[config.mk]
export PLATFORM = ihp-sg13g2
export DESIGN_NAME = btn_debounce
export DESIGN_NICKNAME = d
export VERILOG_FILES = /design/src/rtl/btn_debounce.sv
export SDC_FILE = /design/constraint.sdc
export NUM_CORES = 1
export LEC_CHECK = 0
export BUFFER_PORTS_ARGS = -buffer_cell sg13g2_buf_2
export CORE_ASPECT_RATIO = 1.4
export CORE_UTILIZATION = 60
export CTS_BUF_LIST = sg13g2_buf_4 sg13g2_buf_8
export CTS_CLUSTER_DIAMETER = 150
export DETAILED_ROUTE_END_ITERATION = 7
export GPL_TIMING_DRIVEN = 0
export PLACE_DENSITY_LB_ADDON = 0.12
export REMOVE_ABC_BUFFERS = 1
export SYNTH_ARGS = -nofsm -noshare
export SYNTH_HDL_FRONTEND = slang
export SYNTH_SLANG_ARGS = --single-unit
export TNS_END_PERCENT = 1
[constraint.sdc]
create_clock -name clk -period 2.93 [get_ports clk]
set_clock_uncertainty 0.15 [all_clocks]
set_input_delay 0.293 -clock clk [delete_from_list [all_inputs] [get_ports clk]]
set_output_delay 0.293 -clock clk [all_outputs]
set_load 0.01 [all_outputs]
[src/rtl/btn_debounce.sv]
// Push-button conditioner: 2-flop synchronizer, stability counter, press/held/release FSM
// and auto-repeat generator. Emits single-cycle press/release/repeat events.
module btn_debounce #(
    parameter bit          ACTIVE_LOW      = 1'b1,
    parameter int unsigned DEBOUNCE_CYCLES = 1000000,
    parameter int unsigned REPEAT_DELAY    = 25000000,
    parameter int unsigned REPEAT_PERIOD   = 5000000
) (
    input  logic       clk,
    input  logic       rst,
    input  logic       btn_in,
    output logic       pressed,
    output logic       press,
    output logic       release_pulse,
    output logic       repeat_pulse,
    output logic [7:0] press_cnt
);

    localparam int unsigned CW   = $clog2(DEBOUNCE_CYCLES + 1);
    localparam int unsigned RMAX = (REPEAT_DELAY > REPEAT_PERIOD) ? REPEAT_DELAY : REPEAT_PERIOD;
    localparam int unsigned RW   = $clog2(RMAX + 1);
    localparam logic        IDLE_LVL = ACTIVE_LOW;

    typedef enum logic [1:0] {StIdle, StPressWait, StHeld, StReleaseWait} state_e;

    state_e          state_q, state_d;
    logic [CW-1:0]   cnt_q, cnt_d;
    logic [RW-1:0]   rpt_cnt_q, rpt_cnt_d;
    logic [RW-1:0]   rpt_inc, rpt_target;
    logic            rpt_first_q, rpt_first_d;
    logic            press_q, press_d;
    logic            rel_q, rel_d;
    logic            rpt_q, rpt_d;
    logic [7:0]      pcnt_q, pcnt_d;
    logic            s1_q, s2_q;
    logic            act;

    always_ff @(posedge clk or negedge rst) begin
        if (!rst) begin
            s1_q <= IDLE_LVL;
            s2_q <= IDLE_LVL;
        end else begin
            s1_q <= btn_in;
            s2_q <= s1_q;
        end
    end

    // act = 1 whenever the synchronized pad is at its pressed level
    assign act        = s2_q ^ ACTIVE_LOW;
    assign rpt_inc    = rpt_cnt_q + 1'b1;
    assign rpt_target = rpt_first_q ? RW'(REPEAT_DELAY) : RW'(REPEAT_PERIOD);

    always_comb begin
        state_d     = state_q;
        cnt_d       = cnt_q;
        rpt_cnt_d   = rpt_cnt_q;
        rpt_first_d = rpt_first_q;
        press_d     = 1'b0;
        rel_d       = 1'b0;
        rpt_d       = 1'b0;
        pcnt_d      = pcnt_q;
        unique case (state_q)
            StIdle: begin
                cnt_d = '0;
                if (act) begin
                    state_d = StPressWait;
                    cnt_d   = CW'(1);
                end
            end
            StPressWait: begin
                if (!act) begin
                    state_d = StIdle;
                    cnt_d   = '0;
                end else if (cnt_q == CW'(DEBOUNCE_CYCLES)) begin
                    state_d     = StHeld;
                    cnt_d       = '0;
                    press_d     = 1'b1;
                    pcnt_d      = pcnt_q + 8'd1;
                    rpt_cnt_d   = '0;
                    rpt_first_d = 1'b1;
                end else begin
                    cnt_d = cnt_q + 1'b1;
                end
            end
            StHeld: begin
                // Leaving HELD freezes the repeat timer; a bounce back resumes it.
                if (!act) begin
                    state_d = StReleaseWait;
                    cnt_d   = CW'(1);
                end else if (rpt_inc == rpt_target) begin
                    rpt_d       = 1'b1;
                    rpt_cnt_d   = '0;
                    rpt_first_d = 1'b0;
                end else begin
                    rpt_cnt_d = rpt_inc;
                end
            end
            StReleaseWait: begin
                if (act) begin
                    state_d = StHeld;
                    cnt_d   = '0;
                end else if (cnt_q == CW'(DEBOUNCE_CYCLES)) begin
                    state_d = StIdle;
                    cnt_d   = '0;
                    rel_d   = 1'b1;
                end else begin
                    cnt_d = cnt_q + 1'b1;
                end
            end
            default: begin
                state_d = StIdle;
                cnt_d   = '0;
            end
        endcase
    end

    always_ff @(posedge clk or negedge rst) begin
        if (!rst) begin
            state_q     <= StIdle;
            cnt_q       <= '0;
            rpt_cnt_q   <= '0;
            rpt_first_q <= 1'b0;
            press_q     <= 1'b0;
            rel_q       <= 1'b0;
            rpt_q       <= 1'b0;
            pcnt_q      <= 8'd0;
        end else begin
            state_q     <= state_d;
            cnt_q       <= cnt_d;
            rpt_cnt_q   <= rpt_cnt_d;
            rpt_first_q <= rpt_first_d;
            press_q     <= press_d;
            rel_q       <= rel_d;
            rpt_q       <= rpt_d;
            pcnt_q      <= pcnt_d;
        end
    end

    assign pressed       = (state_q == StHeld) || (state_q == StReleaseWait);
    assign press         = press_q;
    assign release_pulse = rel_q;
    assign repeat_pulse  = rpt_q;
    assign press_cnt     = pcnt_q;

endmodule

==> metrics.md, run 1 <==
| Metric | Value |
|---|---|
| Cell Rows | 31 |
| Wl on Metal2 | 6460 µm |
| Ant diodes | 0 |
| Setup crit end kind | register |
| Worst Path Required | between 2 and 3 ns |
| Avg Vias per Cell | 6.96 |
| Post-CTS setup buffers | 0 |
| Worst-path fanout max | 8 |
| Max-fanout violation count | 1 |
| Die height | 154 µm |
| Max Freq | 394 MHz |
| Slew HR | between 80 and 90% |
| Num CTS Buffers | 17 |
| # IOs | 15 |
| Leakage Power | 236 nW |
| Tapcell count | 0 |
| Hold Crit Start | s1_q$_DFF_PN1_ |
| # clock sinks | 61 |
| Status | finished with violations |
| CP Data Arrival Time | 2.60 ns |
| Cell area after synthesis | approximately 6000 µm² |
| Final nets | 431 |
| Iter 0 DRT Violations | about 230 |
| Register bit total from synthesis | between 60 and 70 |
| Avg WL per Cell | 25.8 µm |
| Clock network latency to the later pin of the worst-skew pair | 0.33 ns |
| Final setup fails | 0 |
| Metal4 WL | 541 µm |
| Synth area leader | dfrbpq_1 |
| Initial antenna violation count | 0 |
| Residual DRC count | 0 |
| First-pass detailed-route iteration total | 4 |
| Grt ovf | 0 |
| Post-CTS Resized | 0 |
| Largest cells by area after synthesis | dfrbpq_1 49%, o21ai_1 7.1%, nand2_1 3.9%, nand4_1 3.6%, a21o_1 3.3% |
| Initial Util | 61.5% |
| Setup TNS | 0 ns |
| MaxCap Viol Count | 0 |
| Worst-Margin Slew | between 0.4 and 0.5 ns |
| TritonCTS clock tree | built |
| Total track usage | 8.74% |
| Routed length on Metal3 | 4050 µm |
| First-pass GRT wire length | 18000 µm |
| Post-Syn Instances | 379 |
| Synth warn | 1 |
| Final Cycle Share | roughly 87% |
| Syn avg cell area | 16.1 µm² |
| Die Area | 18500 µm² |
| Most frequent cells in the layout | 61 x dfrbpq_1, 48 x o21ai_1, 33 x nand2_1 |
| Final hold vios | 0 |
| Commonest non-fill, non-tap cell in the layout | dfrbpq_1 |
| Post-layout min period | between 2 and 3 ns |
| Chip Width | 120 µm |
| Clock root cell | buf_4 |
| Ratio of cells with drive above 1 in the final layout | 7.93% |
| Core Util, Final | 67.8% |
| Final ANT Viol Nets | 0 |
| Worst vdd ir | 2930 µV |
| Via count | 2985 |
| Clock transition at path regs | 0.03 ns |
| Post-synthesis sequential area ratio | 49.1% |
| Cell Pwr Density | 270 nW/µm² |
| Failing checks | fanout limit |
| RSZ-0062 raised after global routing | no |
| Gpl congestion | ~0.45 |
| DP HPWL | 8010 µm |
| Worst hold path type | reg -> reg |
| Top FF cell, synth | dfrbpq_1 |
| CP startpoint kind | register |
| Largest net degree at the start of global routing | 17 |
| Yosys cell types | 31 |
| Crit Reg-Reg Startpoint | rpt_cnt_q[7]$_DFFE_PN0P_ |
| Post-Route WL | 11000 µm |
| Core box area | ~9900 µm² |
| Port buffer count | 14 |
| Setup CP Type | reg -> reg |
| Worst-case clock buffer depth | 2 |
| Area grow syn2layout | 10.1% |
| Top cell type's share of synthesized area | 49.1% |
| CP Launch Point | rpt_cnt_q[7]$_DFFE_PN0P_ |
| Final Max Slew Viols | 0 |
| Vias in the first global route | roughly 2800 |
| H-tree Lvls | 4 |
[cells by family (layout without fill, tap and decap cells)]
group	after synthesis	count (layout)	synth area share, %
AND/OR/NAND/NOR	175	175	27.3
AO/OA/AOI/OAI	89	89	14.4
flip-flops	61	61	49.1
buffers and inverters	33	83	4.05
XOR/XNOR	18	18	4.29
multiplexers	3	3	0.894
[worst max-delay path, cell delays in order (launching register included)]
cell      delay (ns)
dfrbpq_1        0.26
and4_1          0.20
nand4_1         0.32
nor3_1          0.36
mux2_1          0.21
nand4_1         0.15
o21ai_1         0.12
buf_1           0.20
buf_1           0.22
o21ai_1         0.10
a21o_1          0.13
[through the flow]
step / power, mW / instance area [µm²] / cells / hold WS, ns / worst slack, ns
6_report: 1.81 / 6710 / 429 / 0.0502 / 0.391
5_1_grt: 1.86 / 6710 / 429 / 0.0555 / 0.216
4_1_cts: 1.82 / 6710 / 429 / 0.0499 / 0.423
3_5_place_dp: 1.17 / 6280 / 408 / 0.0402 / 0.455
3_3_place_gp: 1.17 / 6080 / 380 / 0.0369 / 0.288
2_1_floorplan: 1.15 / 5950 / 366 / 0.0336 / 0.763
[power breakdown]
group          switching [mW]  internal, mW
Sequential            0.00349          1.13
Clock                   0.238         0.413
Combinational          0.0213       0.00944
[Yosys cell counts (5+ instances only)]
library cell,count
and4_1,9
nand2_1,33
nand4_1,20
inv_1,20
nor2_1,27
nand3_1,17
buf_1,8
nand2b_1,9
o21ai_1,48
a21o_1,16
or4_1,5
xnor2_1,12
and2_1,13
nor4_1,12
xor2_1,6
nor3_1,14
dfrbpq_1,61
a21oi_1,20
[path summary, 6_finish.rpt]
kind | cells past startpoint | slack, ns | to
setup / recovery | 10 | 0.39 | rpt_cnt_q[14]$_DFFE_PN0P_
hold / removal | 0 | 0.05 | s2_q$_DFF_PN1_
setup reg to reg | 10 | 0.39 | rpt_cnt_q[14]$_DFFE_PN0P_
hold reg to reg | 0 | 0.05 | s2_q$_DFF_PN1_
max in group asynchronous | 4 | 1.90 | rpt_cnt_q[1]$_DFFE_PN0P_
min in group asynchronous | 2 | 0.16 | rpt_cnt_q[8]$_DFFE_PN0P_
[area by class of cell]
| cell class | count | area (µm²) |
|---|---|---|
| clock buffer | 17 | 392 |
| clock inverter | 3 | 16.3 |
| fill | 479 | 3190 |
| inverter | 20 | 109 |
| multi-input combinational | 285 | 2860 |
| sequential | 61 | 2990 |
| timing repair buffer | 43 | 347 |
[layer usage]
layer / vias up / GRT usage, % / part of all wire (%)
Metal3: 83 / 11.4 / 37
Metal1: 1514 / - / -
Metal2: 1388 / 24.8 / 58
Metal5: - / 0 / 0
Metal4: 0 / 0.250 / 4.9
[state kept, by name, indices dropped and copies added (netlist names)]
register,flops
repeat_pulse,1
s1_q,1
s2_q,1
state_q,2
cnt_q,20
rpt_first_q,1
press,1
rpt_cnt_q,25
release_pulse,1
press_cnt,8
[timing repair]
action                                  4_1_cts  5_1_grt
hold endpoints to repair                      1        0
hold buffers                                  1        0
endpoints found under the setup margin        0        0
No activity file was read; power rests on OpenSTA's default activity.
==> run 2, diff against run 1 <==
ABC_AREA = 1   (was default)
==> run 2 against run 1 <==
The run still ends with fanout limit unresolved. Synthesized area down 4.4%. Core utilization up 1.4 points. First-iteration DRC count down 23%. Power down 0.55%. Non-clock buffer count down 8. Via count down 7.5%. Sequential power about the same. Global-route usage down 0.33 points. Combinational power down 12%. Clock-buffer cell count unchanged. Die area down 3.3%. Sequential cell count unchanged. Critical endpoint is now rpt_cnt_q[5]$_DFFE_PN0P_.
==> metrics.md, run 2 <==
| Metric | Value |
|---|---|
| Register bit total from synthesis | 61 (unchanged) |
| Fin cells | 445 (+3.7%) |
| Yosys cell types | 25 (-19%) |
| Reg2reg path depth | 16 (+6) |
| Worst vdd ir | 2620 µV (-11%) |
| Post-CTS setup buffers | 0 (unchanged) |
| First-pass detailed-route iteration total | 4 (unchanged) |
| Critical path's top delay family | buffers and inverters |
| Slew HR | 86.9% (+6.4 points) |
| Ant diodes | 0 (unchanged) |
| Core box area | 9360 µm² (-5.4%) |
| Largest net degree at the start of global routing | 17 (unchanged) |
| Final nets | 447 (+3.7%) |
| Initial antenna violation count | 0 (unchanged) |
| Gpl congestion | 0.462 (+2.2%) |
| Final ANT Viol Nets | 0 (unchanged) |
| Final instance area | 6470 µm² (-3.5%) |
| Clock root cell | buf_4 |
| CP Data Arrival Time | 2.68 ns (+0.08 ns) |
| Switching power | 0.255 mW (-3.0%) |
| Vias in the first global route | 2698 (-4.8%) |
| TritonCTS clock tree | built |
| Residual DRC count | 0 (unchanged) |
| Setup crit end kind | register |
| Grt ovf | 0 (unchanged) |
| Die height | 152 µm (-1.7%) |
| Worst-case clock buffer depth | 2 (unchanged) |
| Cell Pwr Density | 279 nW/µm² (+3.0%) |
| Status | finished with violations |
| Chip Width | 118 µm (-1.6%) |
| Final Cycle Share | 89.4% (+2.7 points) |
| Internal power | 1.55 mW (-0.13%) |
| Tapcell count | 0 (unchanged) |
| Slowest cell on the critical path | dfrbpq_1 |
| Cell area after synthesis | 5820 µm² (-4.4%) |
| Post-layout min period | 2.62 ns (+0.0802 ns) |
| # fillers | 461 (-3.8%) |
| Cell Rows | 30 (-3.2%) |
| CP startpoint kind | register |
| Inst Count DP | 425 (+4.2%) |
| First-pass GRT wire length | 16700 µm (-7.4%) |
| Slowest stage delay, CP | 0.22 ns (-0.14 ns) |
| Total track usage | 8.40% (-0.33 points) |
| DP HPWL | 7600 µm (-5.1%) |
| Avg Vias per Cell | 6.20 (-11%) |
| Final worst setup slack | 0.311 ns (-0.0802 ns) |
| Commonest non-fill, non-tap cell in the layout | nand2_1 |
| Clk pwr share | 35.8% (about the same) |
| Clock transition at path regs | 0.03 ns (about the same) |
| Worst Path Required | 2.99 ns (about the same) |
| Area of the multi-input gates | 2450 µm² (-14%) |
| Crit Reg-Reg Startpoint | state_q[1]$_DFFE_PN0P_ |
| Hold Path Stages | 0 (unchanged) |
| CP most frequent cell | buf_1 |
| Iter 0 DRT Violations | 177 (-23%) |
| # IOs | 15 (unchanged) |
| Worst-path cell chain | inv_1 > nor2_2 > nand2_1 > buf_1 > buf_2 > inv_1 > buf_1 > buf_4 > nor2_2 > buf_1 > inv_2 > buf_1 > buf_2 > nand2_1 > o21ai_1 > and2_1 |
| Worst-Margin Slew | 0.327 ns (-0.161 ns) |
| Hold EP | s2_q$_DFF_PN1_ |
| Synth warn | 1 (unchanged) |
| Worst hold path type | reg -> reg |
| MaxCap Viol Count | 0 (unchanged) |
| Port buffer count | 14 (unchanged) |
| Final hold vios | 0 (unchanged) |
| Most instantiated cells after synthesis | 68 x nand2_1, 61 x dfrbpq_1, 59 x inv_1, 37 x nor2_1, 37 x o21ai_1 |
| Die Area | 17900 µm² (-3.3%) |
| Final Max Slew Viols | 0 (unchanged) |
| RSZ-0062 raised after global routing | no |
| Combinational Power Share | 1.5% (-0.2 points) |
| Hold Slack | 0.0485 ns (-0.00167 ns) |
| Num CTS Buffers | 17 (unchanged) |
| Via count | 2760 (-7.5%) |
| Max-fanout violation count | 1 (unchanged) |
| Post-synthesis sequential area ratio | 51.3% (+2.3 points) |
| Sequential share of power | 62.7% (+0.3 points) |
| Initial Util | 62.2% (+0.64 points) |
| Post-Syn Instances | 396 (+4.5%) |
| Final setup fails | 0 (unchanged) |
| R2R Path End | rpt_cnt_q[5]$_DFFE_PN0P_ |
| Post-Place Worst Slack | -0.114 ns (-0.569 ns) |
| Area after DPL | 6040 µm² (-3.9%) |
| Leakage Power | 211 nW (-10%) |
| # clock sinks | 61 (unchanged) |
| Max Freq | 382 MHz (-3.1%) |
| Post-Route WL | 10000 µm (-9.4%) |
| H-tree Lvls | 4 (unchanged) |
| Worst path buffer plus inverter count | 10 (+8) |
| Sw frac | 14.1% (-0.36 points) |
| Synth area leader | dfrbpq_1 |
| Top cell type's share of synthesized area | 51.3% (+2.3 points) |
| Area grow syn2layout | 11.2% |
| Avg WL per Cell | 22.5 µm (-13%) |
| Max FFs per register | 25 (unchanged) |
| Register Area | 2990 µm² (unchanged) |
| Largest register by flop count | rpt_cnt_q |
| Ratio of cells with drive above 1 in the final layout | 11.2% (+3.3 points) |
| Setup CP Type | reg -> reg |
| Count leader, synth | nand2_1 |
| Top FF cell, synth | dfrbpq_1 |
| Worst-path fanout max | 8 (unchanged) |
| Hold Crit Start | s1_q$_DFF_PN1_ |
| Most frequent cells in the layout | 68 x nand2_1, 61 x inv_1, 61 x dfrbpq_1 |
| Largest cells by area after synthesis | dfrbpq_1 51%, nand2_1 8.5%, o21ai_1 5.8%, inv_1 5.5%, nor2_1 4.6% |
| Reg2Reg Setup Slack | 0.31 ns (-0.08 ns) |
| Clock network latency to the later pin of the worst-skew pair | 0.33 ns (about the same) |
| Syn avg cell area | 14.7 µm² (-8.5%) |
| Failing checks | fanout limit |
run 2: cell count changes in the layout (fill, tap and decap cells not counted), sizes merged, moves of 5 or more:
cell	previous run	this run
a21o	16	0
and2	13	2
and4	9	0
buf	59	51
inv	23	62
nand2	33	71
nand3	17	29
nand4	20	11
nor2	28	42
nor2b	4	10
nor4	14	6
o21ai	48	37
or4	5	0
run 2: per-layer routing:
layer,vias up,wire length [µm],global-route usage [%]
Metal5,-,0,0
Metal4,0,624,0.361
Metal3,86,3560,11.0
Metal2,1231,5820,23.7
Metal1,1443,-,-
run 2: cell families (layout without fill, tap and decap cells):
family	count (synthesis)	after routing	synth area share, %
AND/OR/NAND/NOR	194	194	28.6
buffers and inverters	65	114	6.55
AO/OA/AOI/OAI	61	61	9.75
flip-flops	61	61	51.3
XOR/XNOR	15	15	3.74
run 2: how the worst max path moves through the flow:
stage / startpoint / endpoint / cells past startpoint
2_1_floorplan: state_q[1]$_DFFE_PN0P_ / rpt_cnt_q[5]$_DFFE_PN0P_ / 9
3_3_place_gp: state_q[1]$_DFFE_PN0P_ / rpt_cnt_q[5]$_DFFE_PN0P_ / 9
3_5_place_dp: state_q[1]$_DFFE_PN0P_ / rpt_cnt_q[5]$_DFFE_PN0P_ / 17
4_1_cts: state_q[1]$_DFFE_PN0P_ / rpt_cnt_q[5]$_DFFE_PN0P_ / 17
5_1_grt: state_q[1]$_DFFE_PN0P_ / rpt_cnt_q[5]$_DFFE_PN0P_ / 16
6_report: state_q[1]$_DFFE_PN0P_ / rpt_cnt_q[5]$_DFFE_PN0P_ / 16
run 2: what timing repair did:
action                                 4_1_cts  5_1_grt
setup endpoints to repair                    7        7
hold buffers                                 1        0
gates resized for setup                      2        4
gates cloned                                 0        0
endpoints found under the hold margin        1        0
pin swaps                                    0        0
run 2: worst reg2reg max path, delay by kind of cell (launching register included):
family / cells / stage delay (ns)
flops: 1 / 0.22
compound gates: 1 / 0.10
simple gates: 5 / 0.51
buf+inv: 10 / 1.49
run 2: area by class of cell:
cell class                      count  area share [%]
Clock inverter                      3           0.252
Sequential cell                    61            46.2
Inverter                           59            4.99
Multi-Input combinational cell    270            37.9
Timing Repair Buffer               35            4.62
Clock buffer                       17            6.05
run 2: power groups by stage:
stage,combinational [mW],clock (mW),sequential (mW)
floorplan,0.00832,0,1.14
global placement,0.0219,0,1.14
detailed placement,0.0264,0,1.14
CTS,0.0273,0.659,1.13
global route,0.0302,0.697,1.13
finish,0.0270,0.646,1.13
run 2: metrics by stage:
stage | util, % | power (mW) | TNS (ns)
floorplan | - | 1.15 | 0
global placement | 62.9 | 1.16 | -0.0482
detailed placement | 64.5 | 1.17 | -0.220
CTS | 69.1 | 1.82 | 0
global route | 69.1 | 1.86 | 0
finish | 69.1 | 1.80 | 0
==> run 3, diff against run 2 <==
CORE_UTILIZATION = 30   (was 60)
MAX_ROUTING_LAYER = Metal4   (was default)
==> run 3 against run 2 <==
The flow still finishes with violations (fanout limit). Sequential share of layout area is 0.065 points lower. Sequential power hardly changed. Global-route usage is 1.2 points lower. Die area is 70% higher. Critical endpoint unchanged. Largest power group unchanged.
==> metrics.md, run 3 (synthesis results as in run 2) <==
| Metric | Value |
|---|---|
| Status | finished with violations |
| Failing checks | fanout limit |
| Most frequent cells in the layout | 68 x nand2_1, 61 x inv_1, 61 x dfrbpq_1 |
| Port buffer count | 14 (unchanged) |
| Via count | 2699 (-2.2%) |
| Setup crit end kind | register |
| Max FFs per register | 25 (unchanged) |
| Commonest non-fill, non-tap cell in the layout | nand2_1 |
| MaxCap Viol Count | 0 (unchanged) |
| Crit Reg-Reg Startpoint | cnt_q[2]$_DFFE_PN0P_ |
| Largest net degree at the start of global routing | 17 (unchanged) |
| Residual DRC count | 0 (unchanged) |
| Final ANT Viol Nets | 0 (unchanged) |
| Post-layout min period | 2.60 ns (-0.0232 ns) |
| CP Launch Point | cnt_q[2]$_DFFE_PN0P_ |
| # fillers | 1283 (+180%) |
| Die Area | 30500 µm² (+70%) |
| CP startpoint kind | register |
| Final setup fails | 0 (unchanged) |
| DP HPWL | 8010 µm (+5.4%) |
| Hold EP | s1_q$_DFF_PN1_ |
| Final Cycle Share | 88.6% (-0.79 points) |
| H-tree Lvls | 4 (unchanged) |
| Initial Util | 30.6% (-32 points) |
| CP Data Arrival Time | 2.55 ns (-0.13 ns) |
| Slew HR | 86.5% (-0.41 points) |
| Core box area | 19000 µm² (+100%) |
| Inst Count DP | 427 (+0.47%) |
| Initial antenna violation count | 0 (unchanged) |
| Cell Pwr Density | 281 nW/µm² (+0.77%) |
| Sequential share of power | 62.2% (-0.5 points) |
| Grt ovf | 0 (unchanged) |
| Setup CP Type | reg -> reg |
| Cell Rows | 43 (+43%) |
| Worst-path cell chain | nor2_1 > nand3_1 > nor2_1 > nand4_1 > nor2_2 > nand3_1 > inv_1 > nor2_2 > buf_1 > buf_2 > inv_2 > buf_2 > buf_2 > nand2_1 > o21ai_1 > and2_1 |
| Max-fanout violation count | 1 (unchanged) |
| Worst path buffer plus inverter count | 6 (-4) |
| Final nets | 449 (+0.45%) |
| # IOs | 15 (unchanged) |
| Clock root cell | buf_8 |
| Final hold vios | 0 (unchanged) |
| Critical path's top delay family | simple AND/OR/NAND/NOR gates |
| Worst-Margin Slew | 0.338 ns (+0.0103 ns) |
| Clock network latency to the later pin of the worst-skew pair | 0.22 ns (-0.11 ns) |
| Slowest cell on the critical path | dfrbpq_1 |
| Gpl congestion | 0.591 (+28%) |
| Fin cells | 447 (+0.45%) |
| Num CTS Buffers | 17 (unchanged) |
| Ant diodes | 0 (unchanged) |
| Switching power | 0.260 mW (+1.9%) |
| Vias in the first global route | 2712 (+0.52%) |
| Reg2reg path depth | 16 (unchanged) |
| Clock transition at path regs | 0.03 ns (about the same) |
| Worst Path Required | 2.89 ns (-0.10 ns) |
| Sw frac | 14.3% (+0.13 points) |
| Tapcell count | 0 (unchanged) |
| First-pass detailed-route iteration total | 4 (unchanged) |
| # clock sinks | 61 (unchanged) |
| R2R Path End | rpt_cnt_q[5]$_DFFE_PN0P_ |
| Worst-path fanout max | 8 (unchanged) |
| Clk pwr share | 36.3% (+0.5 points) |
| Chip Width | 153 µm (+29%) |
| Ratio of cells with drive above 1 in the final layout | 11.2% (-0.050 points) |
| Worst hold path type | in -> reg |
| Largest register by flop count | rpt_cnt_q |
| Post-Place Worst Slack | -0.194 ns (-0.0800 ns) |
| Worst-case clock buffer depth | 2 (unchanged) |
| Slowest stage delay, CP | 0.20 ns (-0.02 ns) |
| Combinational Power Share | 1.5% (about the same) |
| Hold-fix buffers, CTS | 0 (-1) |
| First-pass GRT wire length | 17200 µm (+2.8%) |
| Final worst setup slack | 0.334 ns (+0.0232 ns) |
| TritonCTS clock tree | built |
| Total track usage | 7.16% (-1.2 points) |
| Internal power | 1.56 mW (+0.72%) |
| Post-Route WL | 10500 µm (+5.3%) |
| Avg WL per Cell | 23.6 µm (+4.8%) |
| Die height | 200 µm (+32%) |
| Core Util, Final | 34.1% (-35 points) |
| Leakage Power | 801 nW (+280%) |
| Iter 0 DRT Violations | 136 (-23%) |
| Final Max Slew Viols | 0 (unchanged) |
| Pwr Total | 1.82 mW (+0.91%) |
| Area grow syn2layout | 11.4% |
| Reg2Reg Setup Slack | 0.33 ns (+0.02 ns) |
| Hold Crit Start | btn_in |
| RSZ-0062 raised after global routing | no |
| Avg Vias per Cell | 6.04 (-2.6%) |
| Worst vdd ir | 2650 µV (+1.1%) |
| Hold Path Stages | 2 (+2) |
| CP most frequent cell | buf_2 |
| Max Freq | 385 MHz (+0.89%) |
run 3: worst max-delay path by stage:
| stage | end | slack, ns | cells past startpoint |
|---|---|---|---|
| 2_1_floorplan | rpt_cnt_q[5]$_DFFE_PN0P_ | 0.87 | 9 |
| 5_1_grt | rpt_cnt_q[5]$_DFFE_PN0P_ | 0.02 | 16 |
| 3_3_place_gp | rpt_cnt_q[5]$_DFFE_PN0P_ | -0.27 | 9 |
| 6_report | rpt_cnt_q[5]$_DFFE_PN0P_ | 0.33 | 16 |
| 3_5_place_dp | rpt_cnt_q[5]$_DFFE_PN0P_ | -0.19 | 17 |
| 4_1_cts | rpt_cnt_q[5]$_DFFE_PN0P_ | 0.03 | 17 |
run 3: area by class of cell:
class                   instances  area (µm²)  area share (%)
multi-input cells             270        2450            37.9
clock inverters                 3        16.3           0.252
flip-flops and latches         61        2990            46.1
inverters                      59         323            4.98
repair buffers                 37         299            4.62
clock buffers                  17         401            6.19
run 3: metal layers:
layer	vias up	GRT usage, %	wire length (µm)
Metal1	1440	-	-
Metal2	1247	13.7	6080
Metal5	-	-	0
Metal4	0	0	45
Metal3	12	7.62	4410
run 3: metrics by stage:
stage          cell area (µm²)  hold WS [ns]  setup TNS [ns]
2_1_floorplan             5760        0.0336               0
3_3_place_gp              5890        0.0352           -1.98
3_5_place_dp              6050        0.0342          -0.732
4_1_cts                   6480        0.0106               0
5_1_grt                   6480       0.00788               0
6_report                  6480        0.0288               0
run 3: repair_timing:
item | CTS | global route
setup buffers | 1 | 0
endpoints found under the hold margin | 0 | 0
gates resized for setup | 2 | 3
setup endpoints to repair | 9 | 9
run 3: power groups by stage:
stage / Clock [mW] / Combinational [mW] / Sequential (mW)
floorplan: 0 / 0.00832 / 1.14
global route: 0.716 / 0.0312 / 1.13
finish: 0.661 / 0.0274 / 1.13
CTS: 0.679 / 0.0282 / 1.13
global placement: 0 / 0.0233 / 1.14
detailed placement: 0 / 0.0280 / 1.14
